Note: the PDK is modified. The flow below ran on IHP SG13G2 with a modified .lib file, in which the cells' delays, pin capacitances and power were randomly rescaled. The results are therefore not those of the original IHP SG13G2. The other PDK files (.lef, .gds, wire RC) are unchanged.

===== config.mk =====
export PLATFORM = ihp-sg13g2
export DESIGN_NAME = decoder_phase_sequencer
export DESIGN_NICKNAME = d
export VERILOG_FILES = /design/src/rtl/decoder_phase_sequencer.sv
export SDC_FILE = /design/constraint.sdc
export NUM_CORES = 1
export LEC_CHECK = 0
export BUFFER_PORTS_ARGS = -buffer_cell sg13g2_buf_4
export CAP_MARGIN = 20
export CORE_AREA = 20 20 83 86
export DETAILED_ROUTE_END_ITERATION = 8
export DIE_AREA = 0 0 103 106
export GPL_TIMING_DRIVEN = 0
export HOLD_SLACK_MARGIN = 0.15
export LIB_FILES = /design/modified/sg13g2_stdcell_typ_1p20V_25C.lib
export PLACE_DENSITY = 0.73
export SLEW_MARGIN = 10
export SYNTH_ARGS = -nofsm -noshare
export SYNTH_HDL_FRONTEND = slang
export SYNTH_SLANG_ARGS = --single-unit
export TNS_END_PERCENT = 5

===== constraint.sdc =====
create_clock -name clock -period 2.1 [get_ports clock]
set_input_delay 0.42 -clock clock [delete_from_list [all_inputs] [get_ports clock]]
set_output_delay 0.42 -clock clock [all_outputs]
set_load 0.03 [all_outputs]

===== src/rtl/decoder_phase_sequencer.sv =====
// decoder_phase_sequencer
//   Sequences the instruction decoder tree. It owns:
//     - the timing-phase counter XPT,
//     - the opcode register ITABLE,
//     - the one-hot machine-cycle flags CM1/CMR/CMA,
//     - the multi-step continuation flags.
//   It consumes the decoder's PR_/P2_ command strobes and feeds XPT and ITABLE
//   back in true and complemented form.
//
// Parameters
//   XPT_LAST     last legal phase; XPT never advances past it
//   FETCH_PHASE  XPT value at which the opcode byte is captured during CM1
//
// Ports
//   clock, notReset        rising-edge clock, asynchronous active-low reset
//   mem_wait               bus wait; freezes the sequencer while high
//   data_in[7:0]           opcode byte from the data bus
//   PR_*/P2_* strobes      decoder commands, sampled only while decoder_enable=1
//   decoder_enable         enable to the top decoder (settle flag and ~mem_wait)
//   XPT/notXPT[3:0]        phase counter, true and complement
//   ITABLE/notITABLE[7:0]  opcode register, true and complement
//   CM1/CMR/CMA            machine-cycle flags, one-hot
//   I_LDlnnlHL_1, I_LDAlnnl_1, I_JPnn_1   continuation flags
//   seq_timeout            sticky: XPT stuck at XPT_LAST
module decoder_phase_sequencer #(
  parameter int XPT_LAST    = 15,
  parameter int FETCH_PHASE = 2
) (
  input  logic       clock,
  input  logic       notReset,
  input  logic       mem_wait,
  input  logic [7:0] data_in,
  input  logic       PR_Reset_XPT,
  input  logic       P2_Set_CM1,
  input  logic       P2_Reset_ITABLE,
  input  logic       P2_Set_CMR,
  input  logic       P2_Set_CMA,
  input  logic       P2_Set_ILDlnnlHL_1,
  input  logic       P2_Set_ILDAlnnl_1,
  input  logic       P2_Set_IJPnn_1,
  output logic       decoder_enable,
  output logic [3:0] XPT,
  output logic [3:0] notXPT,
  output logic [7:0] ITABLE,
  output logic [7:0] notITABLE,
  output logic       CM1,
  output logic       CMR,
  output logic       CMA,
  output logic       I_LDlnnlHL_1,
  output logic       I_LDAlnnl_1,
  output logic       I_JPnn_1,
  output logic       seq_timeout
);

  localparam logic [3:0] XPT_LAST_V    = 4'(XPT_LAST);
  localparam logic [3:0] FETCH_PHASE_V = 4'(FETCH_PHASE);

  typedef enum logic [2:0] {
    ST_M1 = 3'b001,
    ST_MR = 3'b010,
    ST_MA = 3'b100
  } cycle_e;

  cycle_e state;
  logic   settled;

  // The decoder is held off for one edge after reset so that its inputs
  // (XPT/ITABLE feedback) have settled before any strobe is acted on.
  assign decoder_enable = settled & ~mem_wait;

  // Complements are derived from the same registers, so they are exact
  // every cycle, including while reset is asserted.
  assign notXPT    = ~XPT;
  assign notITABLE = ~ITABLE;

  assign CM1 = (state == ST_M1);
  assign CMR = (state == ST_MR);
  assign CMA = (state == ST_MA);

  // Settle flag
  always_ff @(posedge clock or negedge notReset) begin
    if (!notReset) settled <= 1'b0;
    else           settled <= 1'b1;
  end

  // Phase counter and timeout
  always_ff @(posedge clock or negedge notReset) begin
    if (!notReset) begin
      XPT         <= 4'h0;
      seq_timeout <= 1'b0;
    end else if (decoder_enable) begin
      if (PR_Reset_XPT) begin
        XPT <= 4'h0;
      end else if (XPT < XPT_LAST_V) begin
        XPT <= XPT + 4'h1;
      end else begin
        seq_timeout <= 1'b1;
      end
    end
  end

  // Opcode register: clear beats capture
  always_ff @(posedge clock or negedge notReset) begin
    if (!notReset) begin
      ITABLE <= 8'h00;
    end else if (decoder_enable) begin
      if (P2_Reset_ITABLE) begin
        ITABLE <= 8'h00;
      end else if (CM1 && (XPT == FETCH_PHASE_V)) begin
        ITABLE <= data_in;
      end
    end
  end

  // Machine-cycle FSM, priority M1 > MR > MA
  always_ff @(posedge clock or negedge notReset) begin
    if (!notReset) begin
      state <= ST_M1;
    end else if (decoder_enable) begin
      if (P2_Set_CM1)      state <= ST_M1;
      else if (P2_Set_CMR) state <= ST_MR;
      else if (P2_Set_CMA) state <= ST_MA;
    end
  end

  // Continuation flags: a set strobe beats the end-of-instruction clear
  always_ff @(posedge clock or negedge notReset) begin
    if (!notReset) begin
      I_LDlnnlHL_1 <= 1'b0;
      I_LDAlnnl_1  <= 1'b0;
      I_JPnn_1     <= 1'b0;
    end else if (decoder_enable) begin
      if (P2_Set_ILDlnnlHL_1) I_LDlnnlHL_1 <= 1'b1;
      else if (P2_Set_CM1)    I_LDlnnlHL_1 <= 1'b0;
      if (P2_Set_ILDAlnnl_1)  I_LDAlnnl_1  <= 1'b1;
      else if (P2_Set_CM1)    I_LDAlnnl_1  <= 1'b0;
      if (P2_Set_IJPnn_1)     I_JPnn_1     <= 1'b1;
      else if (P2_Set_CM1)    I_JPnn_1     <= 1'b0;
    end
  end

endmodule


===== ihp-sg13g2_excerpts/config.mk =====
# From ihp-sg13g2/config.mk (excerpt)
# A value set with ?= is a default, which the design's own settings replace.
export DONT_USE_CELLS += \
sg13g2_lgcp_1 \
sg13g2_sighold \
sg13g2_slgcp_1 \
sg13g2_dfrbp_2
export CORE_MARGIN ?= 17.5
export PLACE_DENSITY ?= 0.65
export MIN_ROUTING_LAYER    ?= Metal2
export MAX_ROUTING_LAYER    ?= Metal5

===== ihp-sg13g2_excerpts/tech.lef =====
# From ihp-sg13g2/lef/sg13g2_tech.lef (excerpt)
LAYER Metal1
  TYPE ROUTING ;
  DIRECTION HORIZONTAL ;
  PITCH 0.42 ;
  WIDTH 0.16 ;
END Metal1
LAYER Metal2
  TYPE ROUTING ;
  DIRECTION VERTICAL ;
  PITCH 0.48 ;
  WIDTH 0.20 ;
END Metal2
LAYER Metal3
  TYPE ROUTING ;
  DIRECTION HORIZONTAL ;
  PITCH 0.42 ;
  WIDTH 0.20 ;
END Metal3
LAYER Metal4
  TYPE ROUTING ;
  DIRECTION VERTICAL ;
  PITCH 0.48 ;
  WIDTH 0.20 ;
END Metal4
LAYER Metal5
  TYPE ROUTING ;
  DIRECTION HORIZONTAL ;
  PITCH 0.42 ;
  WIDTH 0.20 ;
END Metal5
# From ihp-sg13g2/lef/sg13g2_stdcell.lef (excerpt)
SITE CoreSite
  CLASS CORE ;
  SIZE 0.48 BY 3.78 ;
END CoreSite

===== ihp-sg13g2_excerpts/setRC.tcl =====
# From ihp-sg13g2/setRC.tcl (excerpt)
# Resistance in kohm and capacitance in pF, per um of wire. Final timing uses extracted values instead.
set_layer_rc -layer Metal2 -resistance 2.53519E-03 -capacitance 1.69121E-04
set_layer_rc -layer Metal3 -resistance 1.54329E-03 -capacitance 1.82832E-04
set_layer_rc -layer Metal4 -resistance 6.31424E-04 -capacitance 1.66454E-04
set_layer_rc -layer Metal5 -resistance 6.84051E-04 -capacitance 8.57431E-05
set_wire_rc -signal -resistance 2.07259E-03 -capacitance 1.73072E-04
set_wire_rc -clock -resistance 2.48603E-03 -capacitance 1.44812E-04

===== ihp-sg13g2_excerpts/modified/cells.lib =====
/* modified .lib: these are not the original PDK's values */
/* Excerpt of the modified library that the flow read. It holds, for a selection of cell families,
   the type with the most total area after synthesis (run 1). It also covers part of the worst setup
   path after layout (run 1). Some of that path's arcs have their delay table, with only the index
   points near the path's slews and loads. Further tables are examples, with their first few index
   points only. Other cells, attributes and tables are omitted. */
/* /design/modified/sg13g2_stdcell_typ_1p20V_25C.lib (modified) */
library (sg13g2_stdcell_typ_1p20V_25C) {
  delay_model : table_lookup;
  capacitive_load_unit (1,pf);
  leakage_power_unit : "1pW";
  time_unit : "1ns";
  voltage_unit : "1V";
  input_threshold_pct_fall : 50;
  input_threshold_pct_rise : 50;
  nom_voltage : 1.2;
  output_threshold_pct_fall : 50;
  output_threshold_pct_rise : 50;
  slew_lower_threshold_pct_fall : 20;
  slew_lower_threshold_pct_rise : 20;
  slew_upper_threshold_pct_fall : 80;
  slew_upper_threshold_pct_rise : 80;
  power_lut_template (POWER_7x7ds1) {
    variable_1 : input_transition_time;
    variable_2 : total_output_net_capacitance;
  }
  lu_table_template (TIMING_DELAY_7x7ds1) {
    variable_1 : input_net_transition;
    variable_2 : total_output_net_capacitance;
  }
  power_lut_template (passive_POWER_7x1ds1) {
    variable_1 : input_transition_time;
  }
  cell (sg13g2_a21o_1) {
    area : 12.7008;
    cell_leakage_power : 243.776;
    pin (X) {
      direction : "output";
      function : "((A1*A2)+B1)";
      timing () {
        related_pin : "A1";
        timing_sense : positive_unate;
        timing_type : combinational;
        cell_rise (TIMING_DELAY_7x7ds1) {
          index_1 ("0.0186, 0.0966, 0.174");
          index_2 ("0.001, 0.0234");
          values ( \
            "0.0888456, 0.166606", \
            "0.128307, 0.206205", \
            "0.156274, 0.235407" \
          );
        }
      }
      internal_power () {
        related_pin : "B1";
        rise_power (POWER_7x7ds1) {
          index_1 ("0.0186, 0.0966");
          index_2 ("0.001, 0.0234");
          values ( \
            "0.00730803, 0.00779462", \
            "0.00689172, 0.00730468" \
          );
        }
      }
    }
    pin (A1) {
      direction : "input";
      capacitance : 0.00296216;
    }
    pin (A2) {
      direction : "input";
      capacitance : 0.00306;
    }
    pin (B1) {
      direction : "input";
      capacitance : 0.00286848;
    }
  }
  cell (sg13g2_and4_2) {
    area : 16.3296;
    cell_leakage_power : 588.998;
    pin (X) {
      direction : "output";
      function : "(A*B*C*D)";
      timing () {
        related_pin : "A";
        timing_sense : positive_unate;
        timing_type : combinational;
        cell_rise (TIMING_DELAY_7x7ds1) {
          index_1 ("0.0186, 0.0966");
          index_2 ("0.001, 0.0468");
          values ( \
            "0.139425, 0.236941", \
            "0.170741, 0.268472" \
          );
        }
      }
      internal_power () {
        related_pin : "D";
        rise_power (POWER_7x7ds1) {
          index_1 ("0.0186, 0.0966");
          index_2 ("0.001, 0.0468, 0.078");
          values ( \
            "0.0182281, 0.018363, 0.0183967", \
            "0.0179958, 0.0183637, 0.018556" \
          );
        }
      }
    }
    pin (A) {
      direction : "input";
      capacitance : 0.00287214;
    }
    pin (B) {
      direction : "input";
      capacitance : 0.00301602;
    }
    pin (C) {
      direction : "input";
      capacitance : 0.00301337;
    }
    pin (D) {
      direction : "input";
      capacitance : 0.00302149;
    }
  }
  cell (sg13g2_buf_1) {
    area : 7.2576;
    pin (X) {
      direction : "output";
      function : "A";
      timing () {
        related_pin : "A";
        timing_sense : positive_unate;
        timing_type : combinational;
        cell_rise (TIMING_DELAY_7x7ds1) {
          index_1 ("0.0186, 0.0966");
          index_2 ("0.001, 0.0234, 0.039");
          values ( \
            "0.0705753, 0.163747, 0.225625", \
            "0.117824, 0.211904, 0.273882" \
          );
        }
      }
    }
    pin (A) {
      direction : "input";
      capacitance : 0.00221812;
    }
  }
  cell (sg13g2_buf_2) {
    area : 9.072;
    pin (X) {
      direction : "output";
      function : "A";
      timing () {
        related_pin : "A";
        timing_sense : positive_unate;
        timing_type : combinational;
        cell_rise (TIMING_DELAY_7x7ds1) {
          index_1 ("0.0186, 0.0966, 0.174");
          index_2 ("0.001, 0.0468, 0.078");
          values ( \
            "0.079617, 0.179207, 0.241353", \
            "0.132782, 0.233907, 0.295985", \
            "0.167181, 0.270409, 0.332582" \
          );
        }
      }
    }
    pin (A) {
      direction : "input";
      capacitance : 0.00256687;
    }
  }
  cell (sg13g2_buf_4) {
    area : 14.5152;
    pin (X) {
      direction : "output";
      function : "A";
      timing () {
        related_pin : "A";
        timing_sense : positive_unate;
        timing_type : combinational;
        cell_rise (TIMING_DELAY_7x7ds1) {
          index_1 ("0.0186, 0.0966, 0.174, 0.3294");
          index_2 ("0.001, 0.0936");
          values ( \
            "0.100625, 0.20799", \
            "0.159838, 0.268883", \
            "0.201738, 0.314294", \
            "0.264143, 0.384319" \
          );
        }
      }
    }
    pin (A) {
      direction : "input";
      capacitance : 0.00362811;
    }
  }
  cell (sg13g2_buf_8) {
    area : 23.5872;
    cell_leakage_power : 1267.62;
    pin (X) {
      direction : "output";
      function : "A";
    }
    pin (A) {
      direction : "input";
      capacitance : 0.00839446;
    }
  }
  cell (sg13g2_dfrbpq_1) {
    area : 48.9888;
    cell_leakage_power : 1215.03;
    pin (Q) {
      direction : "output";
      function : "IQ";
      timing () {
        related_pin : "CLK";
        timing_sense : non_unate;
        timing_type : rising_edge;
        cell_rise (TIMING_DELAY_7x7ds1) {
          index_1 ("0.0186, 0.0966, 0.174");
          index_2 ("0.001, 0.0234");
          values ( \
            "0.154749, 0.21934", \
            "0.191944, 0.257105", \
            "0.217356, 0.282398" \
          );
        }
      }
    }
    pin (CLK) {
      direction : "input";
      capacitance : 0.00318513;
      internal_power () {
        rise_power (passive_POWER_7x1ds1) {
          index_1 ("0.0186, 0.0966, 0.174");
          values ( \
            "0.0148027, 0.0142851, 0.0143204" \
          );
        }
      }
    }
    pin (D) {
      direction : "input";
      capacitance : 0.00163256;
    }
    pin (RESET_B) {
      direction : "input";
      capacitance : 0.00584966;
    }
    ff (IQ,IQN) {
      clear : "RESET_B'";
      clocked_on : "CLK";
      next_state : "D";
    }
  }
  cell (sg13g2_inv_1) {
    area : 5.4432;
    cell_leakage_power : 110.256;
    pin (Y) {
      direction : "output";
      function : "!(A)";
      timing () {
        related_pin : "A";
        timing_sense : negative_unate;
        timing_type : combinational;
        cell_rise (TIMING_DELAY_7x7ds1) {
          index_1 ("0.0186, 0.0966");
          index_2 ("0.001, 0.0234, 0.039");
          values ( \
            "0.0326979, 0.134986, 0.203738", \
            "0.0633351, 0.202533, 0.274024" \
          );
        }
      }
    }
    pin (A) {
      direction : "input";
      capacitance : 0.00278143;
    }
  }
  cell (sg13g2_nand2_1) {
    area : 7.2576;
    cell_leakage_power : 150.304;
    pin (Y) {
      direction : "output";
      function : "!(A*B)";
      timing () {
        related_pin : "A";
        timing_sense : negative_unate;
        timing_type : combinational;
        cell_rise (TIMING_DELAY_7x7ds1) {
          index_1 ("0.0186, 0.0966, 0.174");
          index_2 ("0.001, 0.0234");
          values ( \
            "0.0245354, 0.0938091", \
            "0.047202, 0.139874", \
            "0.0585136, 0.176373" \
          );
        }
      }
    }
    pin (A) {
      direction : "input";
      capacitance : 0.00331882;
    }
    pin (B) {
      direction : "input";
      capacitance : 0.00342484;
    }
  }
  cell (sg13g2_nor2_1) {
    area : 7.2576;
    cell_leakage_power : 119.41;
    pin (Y) {
      direction : "output";
      function : "!(A+B)";
    }
    pin (A) {
      direction : "input";
      capacitance : 0.00316231;
    }
    pin (B) {
      direction : "input";
      capacitance : 0.00303582;
    }
  }
  cell (sg13g2_nor2b_1) {
    area : 9.072;
    pin (Y) {
      direction : "output";
      function : "!(A+!B_N)";
      timing () {
        related_pin : "B_N";
        timing_sense : positive_unate;
        timing_type : combinational;
        cell_rise (TIMING_DELAY_7x7ds1) {
          index_1 ("0.0186, 0.0966, 0.174");
          index_2 ("0.001, 0.0234");
          values ( \
            "0.069015, 0.195071", \
            "0.101212, 0.227506", \
            "0.121909, 0.248377" \
          );
        }
      }
    }
    pin (A) {
      direction : "input";
      capacitance : 0.00304042;
    }
    pin (B_N) {
      direction : "input";
      capacitance : 0.00235657;
    }
  }
  cell (sg13g2_o21ai_1) {
    area : 9.072;
    cell_leakage_power : 196.292;
    pin (Y) {
      direction : "output";
      function : "!((A1+A2)*B1)";
      timing () {
        related_pin : "A1";
        timing_sense : negative_unate;
        timing_type : combinational;
        cell_rise (TIMING_DELAY_7x7ds1) {
          index_1 ("0.0186, 0.0966, 0.174");
          index_2 ("0.001, 0.0234");
          values ( \
            "0.111625, 0.373457", \
            "0.159232, 0.427573", \
            "0.190186, 0.473888" \
          );
        }
      }
    }
    pin (A1) {
      direction : "input";
      capacitance : 0.00424815;
    }
    pin (A2) {
      direction : "input";
      capacitance : 0.00420916;
    }
    pin (B1) {
      direction : "input";
      capacitance : 0.00404413;
    }
  }
  cell (sg13g2_or2_1) {
    area : 9.072;
    cell_leakage_power : 276.897;
    pin (X) {
      direction : "output";
      function : "(A+B)";
      timing () {
        related_pin : "A";
        timing_sense : positive_unate;
        timing_type : combinational;
        cell_rise (TIMING_DELAY_7x7ds1) {
          index_1 ("0.0186, 0.0966");
          index_2 ("0.001, 0.0234, 0.039");
          values ( \
            "0.0648217, 0.140692, 0.19064", \
            "0.10756, 0.184032, 0.234041" \
          );
        }
      }
    }
    pin (A) {
      direction : "input";
      capacitance : 0.00323406;
    }
    pin (B) {
      direction : "input";
      capacitance : 0.00300923;
    }
  }
  cell (sg13g2_tiehi) {
    area : 7.2576;
    cell_leakage_power : 73.7439;
    pin (L_HI) {
      direction : "output";
      function : "1";
    }
  }
}

# results with the modified .lib
Word-level counts from Yosys, hierarchy flattened --
Cells that the tools add are included.
Word-level totals: memories kept 0, flip-flop bits (word level) 20, logic and storage cells 45, memory bits (writable) 0, memory bits (read-only) 0, bits in latches 0, output and inout port bits 32, bits of input ports 19
Operators by class: reduce and logical (&&, ||, !) cells 14, div/mod/pow operators 0, bitwise gates (word level) 6, muxes and demuxes 11, multipliers 0, add/subtract/negate cells 1, shift-type cells 0, order comparisons 1, equal/unequal tests 4
Operators by type and width (number):
- 2-to-1 mux 8 bit | 2
- AND reduction 2 bit | 6
- nonzero test 2 bit | 5
- 2-to-1 mux 3 bit | 3
- 2-to-1 mux 4 bit | 2
- NOT 8 bit | 1
- adder 4 x 1 -> 4 bit, second input constant | 1
- == test 4 x 2 -> 1 bit, second input constant | 1
- less-than comparator 4 bit, second input constant | 1
- 2-to-1 mux 1 bit | 4
- NOT 4 bit | 1
- == test 3 x 1 -> 1 bit, second input constant | 1
- == test 3 x 2 -> 1 bit, second input constant | 1
- == test 3 bit, second input constant | 1
- NOT 1 bit | 3
- AND reduction 3 bit | 1
- nonzero test 3 bit | 1
- bitwise AND 1 bit | 1
- logical AND 1 bit | 1

Depth between registers and ports, before layout --
Gate-level depths: netlist (run 1).
depth in word-level cells 4, depth in mapped cells 5, mapped depth without buffers 4

Worst setup path before layout (run 1) --
OpenSTA, ideal clock, no wires.
kind input to output, from input port mem_wait, to output port decoder_enable, stages on the path 3, path slack 611 ps, arrival time 1069 ps, required time 1680 ps, path buffers 2, cell sequence nor2b_1 buf_1 buf_1
Between the ends: cells in the longest elaborated chain, start to end 2
Ends and longest elaborated chain:
- from (decl) | line 31 | input logic mem_wait,
- NOT 1 bit | line 69 | assign decoder_enable = settled & ~mem_wait;
- bitwise AND 1 bit | line 69
- to (decl) | line 41 | output logic decoder_enable,
No other way between the ends.

Worst setup path after layout (run 1) --
from register settled, to output port decoder_enable
Between the ends: cells in the longest elaborated chain, start to end 1
Ends and longest elaborated chain:
- from (decl) | line 65 | logic settled;
- from (signal assigned) | line 82 | if (!notReset) settled <= 1'b0;
- from (signal assigned) | line 83 | else settled <= 1'b1;
- bitwise AND 1 bit | line 69
No other way between the ends.

The excerpt's cells in the synthesized netlist (run 1) --
Instances and area:
- dfrbpq_1 | number 20, total area 979.8 µm²
- and4_2 | number 9, total area 147.0 µm²
- a21o_1 | number 10, total area 127.0 µm²
- inv_1 | number 20, total area 108.9 µm²
- o21ai_1 | number 5, total area 45.4 µm²
- nand2_1 | number 6, total area 43.5 µm²
- buf_8 | number 1, total area 23.6 µm²
- nor2_1 | number 3, total area 21.8 µm²
- or2_1 | number 2, total area 18.1 µm²
- buf_1 | number 2, total area 14.5 µm²
- buf_2 | number 1, total area 9.1 µm²
- nor2b_1 | number 1, total area 9.1 µm²
- tiehi | number 1, total area 7.3 µm²
- other types (8) | number 17, total area 181.1 µm²
- all cells | number 98, total area 1736.0 µm²

Worst setup path after layout (run 1), arc by arc --
Extracted parasitics: loads include the wires, and delays are computed at the effective capacitance, not at the whole load.
Start of the path: kind register to output, clock arrival at the launching flip-flop 0.2953 ns
Arcs:
- dfrbpq_1 | arc CLK to Q, edge in and out rise to rise, wire delay to the input 0.0000 ns, slew at the input 0.0925 ns, load 0.0026 pF, cell delay 0.1947 ns
- nor2b_1 | arc B_N to Y, edge in and out rise to rise, wire delay to the input 0.0000 ns, slew at the input 0.0227 ns, load 0.0036 pF, cell delay 0.0851 ns
- buf_1 | arc A to X, edge in and out rise to rise, wire delay to the input 0.0000 ns, slew at the input 0.0462 ns, load 0.0175 pF, cell delay 0.1560 ns
- buf_4 | arc A to X, edge in and out rise to rise, wire delay to the input 0.0001 ns, slew at the input 0.1123 ns, load 0.0459 pF, cell delay 0.2210 ns
- buf_1 | arc A to X, edge in and out rise to rise, wire delay to the input 0.0010 ns, slew at the input 0.0892 ns, load 0.0149 pF, cell delay 0.1718 ns
- buf_2 | arc A to X, edge in and out rise to rise, wire delay to the input 0.0000 ns, slew at the input 0.0990 ns, load 0.0384 pF, cell delay 0.2161 ns
- buf_4 | arc A to X, edge in and out rise to rise, wire delay to the input 0.0004 ns, slew at the input 0.1247 ns, load 0.0341 pF, cell delay 0.2142 ns
At the end point: arrival time 1.5565 ns, required time 1.6800 ns, path slack 0.1235 ns

# results with the modified .lib
==> impl_results.md, run 1 <==
* Seq pwr share at 0.636
* Max Freq at 0.506 GHz
* Boundary Pins at 51
* CTS clk-pin slew, worst paths at 0.10 ns
* Worst path buffer plus inverter count at 5
* Largest cells by area after synthesis: dfrbpq_1 (56%), and4_2 (8.5%), a21o_1 (7.3%)
* Max-fanout violation count at 0
* Routed WL per cell at 26.9 um
* HP Class: in -> reg
* Slew Viols, Final at 0
* Worst path depth at 6
* Setup Crit Path Kind: reg -> out
* R2R cell count at 6
* Final Hold Viols at 0
* Clk pwr share at 0.141
* Dpl cell area at 0.00251 sq mm
* PD cells at 467 mW/mm^2
* Finished Cell Area at 0.00257 sq mm
* Worst Skew at 0.0125 ns
* Net Sw Frac at 0.188
* Post-synthesis cell count at 98
* Min cycle time layout at 1.98 ns
* Maximum VDD drop at 0.00340 V
* CTS root buffer: buf_2
* Nets at 181
* Die height at 106 um
* Crit-path cells: nor2b_1 > buf_1 > buf_4 > buf_1 > buf_2 > buf_4
* Die width at 103 um
* CP peak stage delay at 0.22 ns
* Pin count of the biggest net entering global routing at 9
* Reg-to-reg slack, setup at 0.23 ns
* Metal3 WL at 2010 um
* GRT Util Overall at 0.0583
* Drt total wl at 4300 um
* Tapcell Cnt at 0
* Metal4 WL at 24 um
* Antenna violations before repair at 0
* CTS Buf Count at 5
* Via count at 897
* Most frequent cells in the layout: buf_4 (51), dfrbpq_1 (20), inv_1 (20), a21o_1 (10)
* Mean Syn Cell Area at 17.7 sq um
* Req. time, crit path at 1.68 ns
* ANT nets after route at 0
* Final setup violation count at 0
* Post-synth top area share at 0.564
* Count of input and output buffers at 50
* Share of cells above drive strength 1 at 0.438
* Core Rows at 16
* First-pass GRT wire length at 6700 um
* CTS sink cnt at 20
* # diodes at 0
* Slowest-stage cell, CP: buf_4
* Maxcap violations at 0
* Reg-to-Reg End: ITABLE[4]$_DFFE_PN0P_
* Crit. Startpoint: settled$_DFF_PN0_
* Family with the most delay on the worst path: buffers and inverters
* Startpoint Class: flop
* Critical path endpoint category: output pin
* Internal at 0.972 mW
* Total Die Area at 0.0109 sq mm
* Synthesized flop and latch total at 20
* Longest Clk Path Bufs at 2
* Crit path to: decoder_enable
* RePlAce Congestion at 0.538
* Pwr Total at 1.20 mW
* DR DRC count at 0
* Status: finished, final reports clean
* Post-synthesis cell type count at 21
* CTS HTree Levels at 2
* Router iterations before antenna repair at 4
* CTS tree: built
* Cell taking the most area after synthesis: dfrbpq_1
* Sequential area share after synthesis at 0.564
* Data arrival, critical path at 1.56 ns
* Sw power at 0.226 mW
* Via density at 5.61
* Postcts setup bufs at 0
* Vias in the first global route at 969
* Later-pin clock latency in the skew report at 0.30 ns
* DP HPWL at 3610 um
* Hold_buf cts at 0
* Min Hold Slack at 0.330 ns
* Reg2reg start: XPT[3]$_DFFE_PN0P_
* Final period utilization at 0.941
* Slew @ Worst Pin at 0.700 ns
* Routed Metal2 length at 2270 um
* Core Box Area at 0.00377 sq mm
* Comb pwr share at 0.223
* Mapped Nets at 117
* P&R area growth vs syn at 47.9%
* Slew margin rel. at 0.721
* Most common cell after layout, fill and taps aside: buf_4
* Initial DRC Count at 23
* Critical Path Fanout Max at 8
* RSZ-0062 raised after global routing: no
* Congestion Overflow GR at 0
* Yosys warning total at 1
* P_leak at 149 nW
* Syn Std Cell Area at 0.00174 sq mm
* Initial Util at 0.460
## worst reg2reg max path, delay by kind of cell (launching register included)
family | cells | stage delay, ns
AOI/OAI and AO/OA | 2 | 0.96
and+or+nand+nor | 1 | 0.10
buffers and inverters | 3 | 0.39
DFF | 1 | 0.29
## how the worst min path moves through the flow
stage / from / end / slack (ns) / cells after the start
after global routing: PR_Reset_XPT / XPT[3]$_DFFE_PN0P_ / 0.30 / 2
after CTS: PR_Reset_XPT / XPT[3]$_DFFE_PN0P_ / 0.32 / 2
after global placement: I_JPnn_1$_DFFE_PN0P_ / I_JPnn_1$_DFFE_PN0P_ / 0.32 / 2
after floorplan: state[2]$_DFFE_PN0P_ / state[2]$_DFFE_PN0P_ / 0.34 / 2
final: PR_Reset_XPT / XPT[3]$_DFFE_PN0P_ / 0.33 / 2
after detailed placement: I_JPnn_1$_DFFE_PN0P_ / I_JPnn_1$_DFFE_PN0P_ / 0.32 / 2
## power groups by stage
stage                     registers, mW  logic, mW  clock network, mW
after floorplan                   0.800     0.0801                  0
after global placement            0.777      0.259                  0
after detailed placement          0.779      0.268                  0
after CTS                         0.762      0.269              0.175
after global routing              0.765      0.282              0.187
final                             0.762      0.267              0.169
## area by class of cell
cell class	count	area (sq um)
Sequential cell	20	980
Buffer	4	47.2
Multi-Input combinational cell	52	582
Clock buffer	5	45.4
Fill cell	188	1210
Tie cell	1	7.26
Inverter	21	120
Timing Repair Buffer	57	786
## per-layer routing
metal   track usage  vias to the layer above  part of all wire
Metal2        0.149                      413              0.53
Metal4            0                        0            0.0056
Metal1            -                      474                 -
Metal5            0                        -                 0
Metal3       0.0928                       10              0.47
## sequential cells by signal, indices dropped and copies added, names as in the netlist
name	count
I_LDlnnlHL_1	1
seq_timeout	1
I_LDAlnnl_1	1
settled	1
XPT	4
ITABLE	8
state	3
I_JPnn_1	1
## logic make-up (layout without fill, tap and decap cells)
family	after synthesis	after routing	synth area share
and+or+nand+nor	27	27	0.175
AOI/OAI and AO/OA	25	25	0.161
buffers and inverters	25	87	0.0962
DFF	20	20	0.564
other	1	1	0.00418
## per-stage QoR
step,instances,utilization,setup TNS [ns],setup slack (ns)
finish,160,0.680,0,0.124
global route,160,0.680,0,0.00312
CTS,160,0.679,0,0.0839
floorplan,98,-,0,0.611
global placement,148,0.652,0,0.138
detailed placement,155,0.666,-0.0759,-0.0759
## cells in the mapped netlist, drive strengths merged
cell and count:
nor2b 1, or2 2, inv 21, dfrbpq 20, a21oi 1, buf 4
nand4 1, o21ai 5, nand2 6, nor3 3, nand3 1, a21o 10
and4 9, tiehi 1, nand2b 1, a22oi 9, nor2 3
## what timing repair did
action / in CTS / in global routing
endpoints found under the setup margin: 1 / 1
gates resized for setup: 2 / 1
pin swaps: 0 / 0
hold endpoints to repair: 0 / 0
Power figures use the tool's default switching activity.
==> run 2, diff against run 1 <==
--- a/config.mk
+++ b/config.mk
@@ -7,9 +7,9 @@
 export LEC_CHECK = 0
 export BUFFER_PORTS_ARGS = -buffer_cell sg13g2_buf_4
 export CAP_MARGIN = 20
-export CORE_AREA = 20 20 83 86
+export CORE_AREA = 18 18 81 84
 export DETAILED_ROUTE_END_ITERATION = 8
-export DIE_AREA = 0 0 103 106
+export DIE_AREA = 0 0 99 102
 export GPL_TIMING_DRIVEN = 0
 export HOLD_SLACK_MARGIN = 0.15
 export LIB_FILES = /design/modified/sg13g2_stdcell_typ_1p20V_25C.lib
# results with the modified .lib
==> impl_results.md, run 2 (same netlist as run 1, synthesis figures left out) <==
* # diodes at 0
* Net Sw Frac at 0.186
* Slew margin rel. at 0.742
* Max-fanout violation count at 0
* Biggest register: ITABLE
* Pwr Total at 1.20 mW
* Internal at 0.973 mW
* Hold_buf cts at 0
* Total Die Area at 0.0101 sq mm
* Setup Crit Path Kind: reg -> out
* ANT nets after route at 0
* Maximum VDD drop at 0.00323 V
* Slew Viols, Final at 0
* P_leak at 168 nW
* Final setup violation count at 0
* Longest Clk Path Bufs at 2
* Sw power at 0.222 mW
* Nets at 181
* Critical path endpoint category: output pin
* Core Box Area at 0.00401 sq mm
* Worst slack at placement at -0.0719 ns
* Final Hold Viols at 0
* Max FFs per register at 8
* PD cells at 465 mW/mm^2
* Vias in the first global route at 948
* Metal3 WL at 1530 um
* Comb pwr share at 0.223
* Die width at 99 um
* Core Rows at 17
* RePlAce Congestion at 0.522
* Router iterations before antenna repair at 4
* CTS clk-pin slew, worst paths at 0.09 ns
* RSZ-0062 raised after global routing: no
* Die height at 102 um
* HP Class: in -> reg
* DR DRC count at 0
* Boundary Pins at 51
* First-pass GRT wire length at 6580 um
* Data arrival, critical path at 1.52 ns
* R2R cell count at 6
* Min cycle time layout at 1.94 ns
* P&R area growth vs syn at 48.2%
* CTS tree: built
* Antenna violations before repair at 0
* CTS root buffer: buf_2
* Initial DRC Count at 27
* Startpoint Class: flop
* Worst Skew at 0.00363 ns
* Routed WL per cell at 25.5 um
* Initial Util at 0.433
* Share of cells above drive strength 1 at 0.438
* CTS sink cnt at 20
* Tapcell Cnt at 0
* Finished Cell Area at 0.00257 sq mm
* Status: finished, final reports clean
* Worst hold path stage count at 2
* Via count at 877
* Clk pwr share at 0.139
* Final period utilization at 0.926
* Most frequent cells in the layout: buf_4 (52), dfrbpq_1 (20), inv_1 (20), a21o_1 (10)
* Drt total wl at 4080 um
* Most common cell after layout, fill and taps aside: buf_4
* Maxcap violations at 0
* Final WS setup at 0.155 ns
* Metal4 WL at 29 um
* Req. time, crit path at 1.68 ns
* Top Registers: ITABLE: 8 flops, XPT: 4 flops, state: 3 flops
* Slew @ Worst Pin at 0.646 ns
* Later-pin clock latency in the skew report at 0.30 ns
* Critical Path Fanout Max at 8
* Count of input and output buffers at 50
* Via density at 5.48
* Pin count of the biggest net entering global routing at 9
* CTS Buf Count at 5
* CTS HTree Levels at 2
* Reg-to-reg slack, setup at 0.33 ns
* Routed Metal2 length at 2530 um
* Congestion Overflow GR at 0
* DP HPWL at 3370 um
* Max Freq at 0.514 GHz
* Seq pwr share at 0.638
* Postcts setup bufs at 0
* GRT Util Overall at 0.0614
* Dpl cell area at 0.00251 sq mm
run 2: cell count changes in the layout (fill, tap and decap cells not counted):
cell and delta:
buf_4 +1, buf_2 -1
run 2: through the flow:
step	utilization	hold WS, ns	instances	setup TNS [ns]
after CTS	0.638	0.328	160	0
after detailed placement	0.627	0.328	155	-0.0719
after floorplan	-	0.336	98	0
after global routing	0.642	0.292	160	0
final	0.642	0.334	160	0
after global placement	0.614	0.319	148	0
run 2: critical path, stage by stage, from the launching register on:
cell and delay, ns:
dfrbpq_1 0.20, nor2b_1 0.09, buf_1 0.16, buf_4 0.22, buf_1 0.17, buf_4 0.21, buf_4 0.19
run 2: path summary, 6_finish.rpt:
| path | startpoint | to |
|---|---|---|
| worst max-delay path | settled$_DFF_PN0_ | decoder_enable |
| worst min-delay path | P2_Set_CM1 | state[0]$_DFFE_PN1P_ |
| worst max register to register | XPT[3]$_DFFE_PN0P_ | ITABLE[7]$_DFFE_PN0P_ |
| worst min register to register | ITABLE[2]$_DFFE_PN0P_ | ITABLE[2]$_DFFE_PN0P_ |
| max in group asynchronous | notReset | I_JPnn_1$_DFFE_PN0P_ |
| min in group asynchronous | notReset | ITABLE[3]$_DFFE_PN0P_ |
run 2: metal layers:
metal / GRT usage / vias to the layer above / share of wire
Metal5: 0 / - / 0
Metal4: 0 / 0 / 0.0071
Metal3: 0.0814 / 7 / 0.37
Metal2: 0.174 / 401 / 0.62
Metal1: - / 469 / -
run 2: area by class of cell:
class	instances	area, sq um
buffer	4	47.2
clock buffer	5	45.4
fill	202	1440
inverter	21	120
multi-input combinational	52	582
sequential	20	980
tie	1	7.26
timing repair buffer	57	791
run 2: power groups by stage:
stage / clock, mW / sequential [mW] / combinational (mW)
2_1_floorplan: 0 / 0.800 / 0.0801
3_3_place_gp: 0 / 0.778 / 0.257
3_5_place_dp: 0 / 0.779 / 0.267
4_1_cts: 0.170 / 0.762 / 0.267
5_1_grt: 0.192 / 0.764 / 0.280
6_report: 0.167 / 0.762 / 0.267
run 2: repair_timing:
item                                    in CTS  in global routing
gates cloned                                 0                  0
pin swaps                                    0                  0
resized for setup                            1                  3
endpoints found under the setup margin       1                  1
